### src/rtl/dma_link_sequencer_tx.sv
`default_nettype none
// ============================================================================
// Module : dma_link_sequencer_tx
// Brief  : TX DMA link register bank with a descriptor sequencer that feeds
//          the TX engine. Optional macro DMA_SEQ_IRQ_EN adds the done irq.
// Rev    : 1.0 - initial release
// ============================================================================
module dma_link_sequencer_tx #(
  parameter int                DATA_W    = 64,
  parameter int                ADDR_W    = 32,
  parameter int                NUM_LINKS = 16,
  parameter logic [ADDR_W-1:0] REG_BASE  = 32'hFFFF_0000,
  parameter int                IDX_W     = (NUM_LINKS > 1) ? $clog2(NUM_LINKS) : 1
) (
  input  logic              clk,
  input  logic              rst,
  input  logic [ADDR_W-1:0] slave_addr_i,
  input  logic [DATA_W-1:0] slave_data_i,
  input  logic              wr_en_i,
  input  logic              rd_en_i,
  input  logic [ADDR_W-1:0] rd_addr_i,
  output logic [DATA_W-1:0] rd_data_o,
  output logic              rd_valid_o,
  output logic              desc_valid_o,
  input  logic              desc_ready_i,
  output logic [DATA_W-1:0] desc_data_o,
  output logic [DATA_W-1:0] desc_base_o,
  output logic [IDX_W-1:0]  desc_idx_o,
  input  logic              xfer_done_i,
  output logic              busy_o,
  output logic              done_o,
  output logic              aborted_o,
  output logic              irq_o
);

  localparam int                c_stride    = DATA_W / 8;
  localparam logic [ADDR_W-1:0] c_ctrl_addr = REG_BASE + ADDR_W'((NUM_LINKS + 1) * c_stride);
  localparam logic [ADDR_W-1:0] c_stat_addr = REG_BASE + ADDR_W'((NUM_LINKS + 2) * c_stride);
  localparam logic [7:0]        c_max_cnt   = 8'(NUM_LINKS);

  typedef enum logic [1:0] {
    S_IDLE  = 2'd0,
    S_ISSUE = 2'd1,
    S_WAIT  = 2'd2,
    S_FIN   = 2'd3
  } state_t;

  state_t              state_q;
  logic [DATA_W-1:0]   base_q;
  logic [DATA_W-1:0]   link_q [NUM_LINKS];
  logic [7:0]          count_q;
  logic [IDX_W-1:0]    idx_q;
  logic                desc_valid_q, busy_q, done_q, aborted_q, abort_pend_q;
  logic [DATA_W-1:0]   rd_data_q;
  logic                rd_valid_q;

  logic                w_wr_base, w_wr_ctrl, w_wr_link;
  logic [IDX_W-1:0]    w_wr_idx;
  logic [DATA_W-1:0]   w_rd_val;
  logic [31:0]         w_status;
  logic                w_start, w_abort, w_irq_clr, w_cnt_ok, w_last, w_irq;
  logic [7:0]          w_cnt;

  always_comb begin
    w_wr_base = wr_en_i && (slave_addr_i == REG_BASE);
    w_wr_ctrl = wr_en_i && (slave_addr_i == c_ctrl_addr);
    w_wr_link = 1'b0;
    w_wr_idx  = '0;
    for (int i = 0; i < NUM_LINKS; i++) begin
      if (slave_addr_i == REG_BASE + ADDR_W'((i + 1) * c_stride)) begin
        w_wr_link = wr_en_i;
        w_wr_idx  = IDX_W'(i);
      end
    end
  end

  assign w_status = {8'h00, 8'(idx_q), count_q, 5'b0, w_irq, aborted_q, busy_q};

  // CTRL is write-only and reads back as zero like any unmapped slot.
  always_comb begin
    w_rd_val = '0;
    if (rd_addr_i == REG_BASE)    w_rd_val = base_q;
    if (rd_addr_i == c_stat_addr) w_rd_val = DATA_W'(w_status);
    for (int i = 0; i < NUM_LINKS; i++) begin
      if (rd_addr_i == REG_BASE + ADDR_W'((i + 1) * c_stride)) w_rd_val = link_q[i];
    end
  end

  assign w_cnt     = slave_data_i[15:8];
  assign w_start   = w_wr_ctrl && slave_data_i[0];
  assign w_abort   = w_wr_ctrl && slave_data_i[1];
  assign w_irq_clr = w_wr_ctrl && slave_data_i[2];
  assign w_cnt_ok  = (w_cnt != 8'd0) && (w_cnt <= c_max_cnt);
  assign w_last    = (8'(idx_q) == count_q - 8'd1);

  always_ff @(posedge clk) begin
    if (rst) begin
      base_q  <= '0;
      count_q <= '0;
      for (int i = 0; i < NUM_LINKS; i++) link_q[i] <= '0;
    end else if (!busy_q) begin
      if (w_wr_base) base_q <= slave_data_i;
      if (w_wr_link) link_q[w_wr_idx] <= slave_data_i;
      if (w_wr_ctrl) count_q <= w_cnt;
    end
  end

  always_ff @(posedge clk) begin
    if (rst) begin
      rd_valid_q <= 1'b0;
      rd_data_q  <= '0;
    end else begin
      rd_valid_q <= rd_en_i;
      if (rd_en_i) rd_data_q <= w_rd_val;
    end
  end

  // FIN is entered with busy already low so done and !busy coincide.
  always_ff @(posedge clk) begin
    if (rst) begin
      state_q      <= S_IDLE;
      idx_q        <= '0;
      desc_valid_q <= 1'b0;
      busy_q       <= 1'b0;
      done_q       <= 1'b0;
      aborted_q    <= 1'b0;
      abort_pend_q <= 1'b0;
    end else begin
      done_q <= 1'b0;
      case (state_q)
        S_IDLE: begin
          if (w_start && w_cnt_ok) begin
            idx_q        <= '0;
            aborted_q    <= 1'b0;
            abort_pend_q <= 1'b0;
            desc_valid_q <= 1'b1;
            busy_q       <= 1'b1;
            state_q      <= S_ISSUE;
          end
        end
        S_ISSUE: begin
          if (w_abort) abort_pend_q <= 1'b1;
          if (desc_ready_i) begin
            desc_valid_q <= 1'b0;
            if (abort_pend_q || w_abort) begin
              aborted_q    <= 1'b1;
              abort_pend_q <= 1'b0;
              busy_q       <= 1'b0;
              done_q       <= 1'b1;
              state_q      <= S_FIN;
            end else begin
              state_q <= S_WAIT;
            end
          end
        end
        S_WAIT: begin
          if (w_abort) begin
            aborted_q <= 1'b1;
            busy_q    <= 1'b0;
            done_q    <= 1'b1;
            state_q   <= S_FIN;
          end else if (xfer_done_i) begin
            if (w_last) begin
              busy_q  <= 1'b0;
              done_q  <= 1'b1;
              state_q <= S_FIN;
            end else begin
              idx_q        <= idx_q + IDX_W'(1);
              desc_valid_q <= 1'b1;
              state_q      <= S_ISSUE;
            end
          end
        end
        S_FIN:   state_q <= S_IDLE;
        default: state_q <= S_IDLE;
      endcase
    end
  end

`ifdef DMA_SEQ_IRQ_EN
  logic irq_q;
  always_ff @(posedge clk) begin
    if (rst)            irq_q <= 1'b0;
    else if (done_q)    irq_q <= 1'b1;
    else if (w_irq_clr) irq_q <= 1'b0;
  end
  assign w_irq = irq_q;
`else
  logic w_unused_irq_clr;
  assign w_unused_irq_clr = w_irq_clr;
  assign w_irq            = 1'b0;
`endif

  assign rd_data_o    = rd_data_q;
  assign rd_valid_o   = rd_valid_q;
  assign desc_valid_o = desc_valid_q;
  assign desc_data_o  = link_q[idx_q];
  assign desc_base_o  = base_q;
  assign desc_idx_o   = idx_q;
  assign busy_o       = busy_q;
  assign done_o       = done_q;
  assign aborted_o    = aborted_q;
  assign irq_o        = w_irq;

endmodule
`default_nettype wire

### config.mk
export PLATFORM = ihp-sg13g2
export DESIGN_NAME = dma_link_sequencer_tx
export DESIGN_NICKNAME = d
export VERILOG_FILES = /design/src/rtl/dma_link_sequencer_tx.sv
export SDC_FILE = /design/constraint.sdc
export NUM_CORES = 2
export LEC_CHECK = 0
export BUFFER_PORTS_ARGS = -buffer_cell sg13g2_buf_4
export CAP_MARGIN = 20
export CORE_AREA = 25 25 460 463
export CTS_CLUSTER_DIAMETER = 50
export DETAILED_ROUTE_END_ITERATION = 8
export DIE_AREA = 0 0 485 488
export PLACE_DENSITY = 0.95
export SLEW_MARGIN = 20
export SYNTH_ARGS = -nofsm -noshare
export SYNTH_HDL_FRONTEND = slang
export SYNTH_SLANG_ARGS = --single-unit
### constraint.sdc
create_clock -name clk -period 2.39 [get_ports clk]
set_input_delay 0.239 -clock clk [delete_from_list [all_inputs] [get_ports clk]]
set_output_delay 0.239 -clock clk [all_outputs]
set_load 0.01 [all_outputs]
==> results.toml <==
[grt]
antenna_found_initial = 0
gr-total-overflow = 0
grt_pass1_vias = 75900
grt_pass1_wl_um = 722000
grt.total_usage_pct = 27.6
grt_start_max_net_pins = 17

[timing]
max-slew-margin-rel_pct = 75.6
slew_violations = 0
drv_fanout = 1
clock_skew_ns = 0.0144
fmax_mhz = 402
setup_tns_ns = -0.599
hold_viol = 0
finalCritPeriodShare_pct = 104
worstMarginPinSlew_ns = 0.611
fin_crit_ns = 2.49
setup_slack_ns = -0.100
finalSetupViolCount = 14

[floorplanning]
taps = 0
initial_utilization_pct = 64.7
ios = 336
die_x_um = 485
core_um2 = 189000
die-area_um2 = 237000
die_h_um = 488
rows = 115

[status]
violations = "design-rule violations, max-fanout violations, negative setup slack"
status = "finished with violations"

[routing]
drtPass1Iterations = 9
wirelength_um = 559000
drc = 5
drtIter0Drc = 21000
metal3_length_um = 181000
vias_per_cell = 9.45
wl_metal4_um = 170000
vias = 88000
wl_metal2_um = 174000
ant_nets = 0
wl_per_cell_um = 60.0

[synthesis]
synth_cell_types = 39
yosys.area.top_type = "dfrbpq_1"
syn_area_um2 = 122000
synth_top_area_share_pct = 47.2
syn_inst = 7038
yosys_warnings = 1
avgSynthCellArea_um2 = 17.4
ys_seq_area_share_pct = 47.2
yosys-top-cells-area = "dfrbpq_1, nand2_1, mux4_1, o21ai_1, a22oi_1"
synth-seq-cells = 1176
synth-main-ff-cell = "dfrbpq_1"

[job]
drv_cap = 0

[clock_network]
cts_sinks = 1176
path_clk_slew_ns = 0.03
h-tree-depth = 5
cts_inserted_buffers = 211
clkLatencyLatePin_ns = 0.44
cts_root_buf = "buf_16"
cts_buffer_depth = 4
cts_tree = "done"

[power]
ir_drop_mv = 11.1
power_leakage_nw = 4010
powerDensity_nw_per_um2 = 337
p_total_mw = 49.6

[worst_setup_path]
end_kind = "flop"
cp_data_arrival_time_ns = 2.77
start_kind = "primary input"
cp.required_ns = 2.67
critPathKind = "primary input to flop"
cp_max_fo = 7

[finish]
mostFrequentLayoutCells = "nand2_1, tiehi, dfrbpq_1"
nets = 9387
area_growth_syn_to_layout_pct = 20.6
drive_gt1_share_pct = 12.1
final_common_cell = "nand2_1"

[placed_design]
dp_slack_ns = -0.261
place_congestion = 0.599
io_buffers = 334
hpwlAfterDp_um = 309000

[hold_path]
hp-class = "primary input to flop"
## stage by stage
| stage | area (um2) | instances | util (%) | hold WS [ns] |
|---|---|---|---|---|
| floorplan | 131000 | 8213 | - | 0.280 |
| global placement | 136000 | 8971 | 71.9 | 0.292 |
| detailed placement | 136000 | 8971 | 71.9 | 0.299 |
| CTS | 147000 | 9309 | 78.0 | 0.0677 |
| global route | 147000 | 9312 | 78.0 | 0.0819 |
| finish | 147000 | 9313 | 78.0 | 0.171 |
## critical path, cell delays in order
cell and delay, ns:
buf_4 0.06, nor4_2 0.36, buf_1 0.28, nand3_1 0.32, nor4_1 0.53, buf_4 0.33
buf_2 0.22, a22oi_1 0.15, nand4_1 0.07, nor4_1 0.07, nor2_1 0.13
## final timing paths
path | from | end | slack (ns) | cells past startpoint
setup / recovery | rd_addr_i[14] | rd_data_o[55]$_SDFFE_PP0P_ | -0.10 | 11
hold / removal | slave_data_i[8] | link_q[0][8]$_SDFFCE_PN0P_ | 0.17 | 4
setup reg to reg | busy_o$_SDFFE_PP0P_ | link_q[10][11]$_SDFFCE_PN0P_ | -0.02 | 9
hold reg to reg | link_q[5][37]$_SDFFCE_PN0P_ | link_q[5][37]$_SDFFCE_PN0P_ | 0.32 | 2
## per-layer routing
| metal | part of all wire (%) | vias to the layer above | global-route usage [%] |
|---|---|---|---|
| Metal4 | 30 | 5192 | 21.0 |
| Metal1 | - | 29200 | - |
| Metal3 | 32 | 15900 | 35.1 |
| Metal5 | 6.2 | - | 1.62 |
| Metal2 | 31 | 37700 | 56.9 |
## kinds of logic (layout without fill, tap and decap cells)
| group | Yosys count | count (layout) | share of synthesized area [%] |
|---|---|---|---|
| compound gates | 1814 | 1814 | 14.3 |
| xor+xnor | 5 | 5 | 0.0594 |
| buf+inv | 867 | 1966 | 9.35 |
| flops | 1176 | 1176 | 47.2 |
| mux | 369 | 369 | 10.7 |
| other cells | 2 | 1178 | 0.0119 |
| simple gates | 2805 | 2805 | 18.4 |
## cells in the mapped netlist, types with 3 or more instances
library cell     n
nand2_1       2171
dfrbpq_1      1176
o21ai_1       1165
a22oi_1        451
buf_1          397
mux4_1         320
buf_8          191
a21oi_1        155
buf_2          109
buf_4          102
nand2_2         97
nor2_1          86
nand4_1         70
nand3_1         64
nor3_1          55
nand2b_1        50
mux2_1          49
and4_1          40
inv_1           38
nor4_1          36
and2_1          30
buf_16          30
nor4_2          27
nor2b_1         26
a21o_1          24
a221oi_1        18
and3_1          11
nor2_2          10
or2_1            8
or4_1            8
nor3_2           6
or3_1            5
nand3b_1         4
xor2_1           3
## flip-flops by register name, indices dropped and copies added (netlist names), named ones only
name / count
desc_valid_o: 1
rd_data_o: 64
link_q: 1024
count_q: 8
busy_o: 1
done_o: 1
desc_base_o: 64
state_q: 2
rd_valid_o: 1
aborted_o: 1
desc_idx_o: 4
abort_pend_q: 1
## area by class of cell
cell class                      count  area (um2)
Sequential cell                  1176       57600
Multi-Input combinational cell   4993       53100
Fill cell                        5652       41600
Timing Repair Buffer             1656       17500
Clock buffer                      224        9960
Tie cell                         1177        8540
Clock inverter                     48         321
Inverter                           38         207
Antenna cell                        1        5.44
## power by group
part / internal, mW / switching [mW]
logic: 0.379 / 1.28
clock network: 13.5 / 7.72
registers: 26.7 / 0.0429
total: 40.6 / 9.04
## what timing repair did
action | CTS | global route
hold endpoints to repair | 190 | 0
setup endpoints to repair | 39 | 49
pin swaps | 0 | 1
setup buffers | 0 | 3
resized for setup | 7 | 10
hold buffers | 66 | 0
No activity file was read; power rests on OpenSTA's default activity.
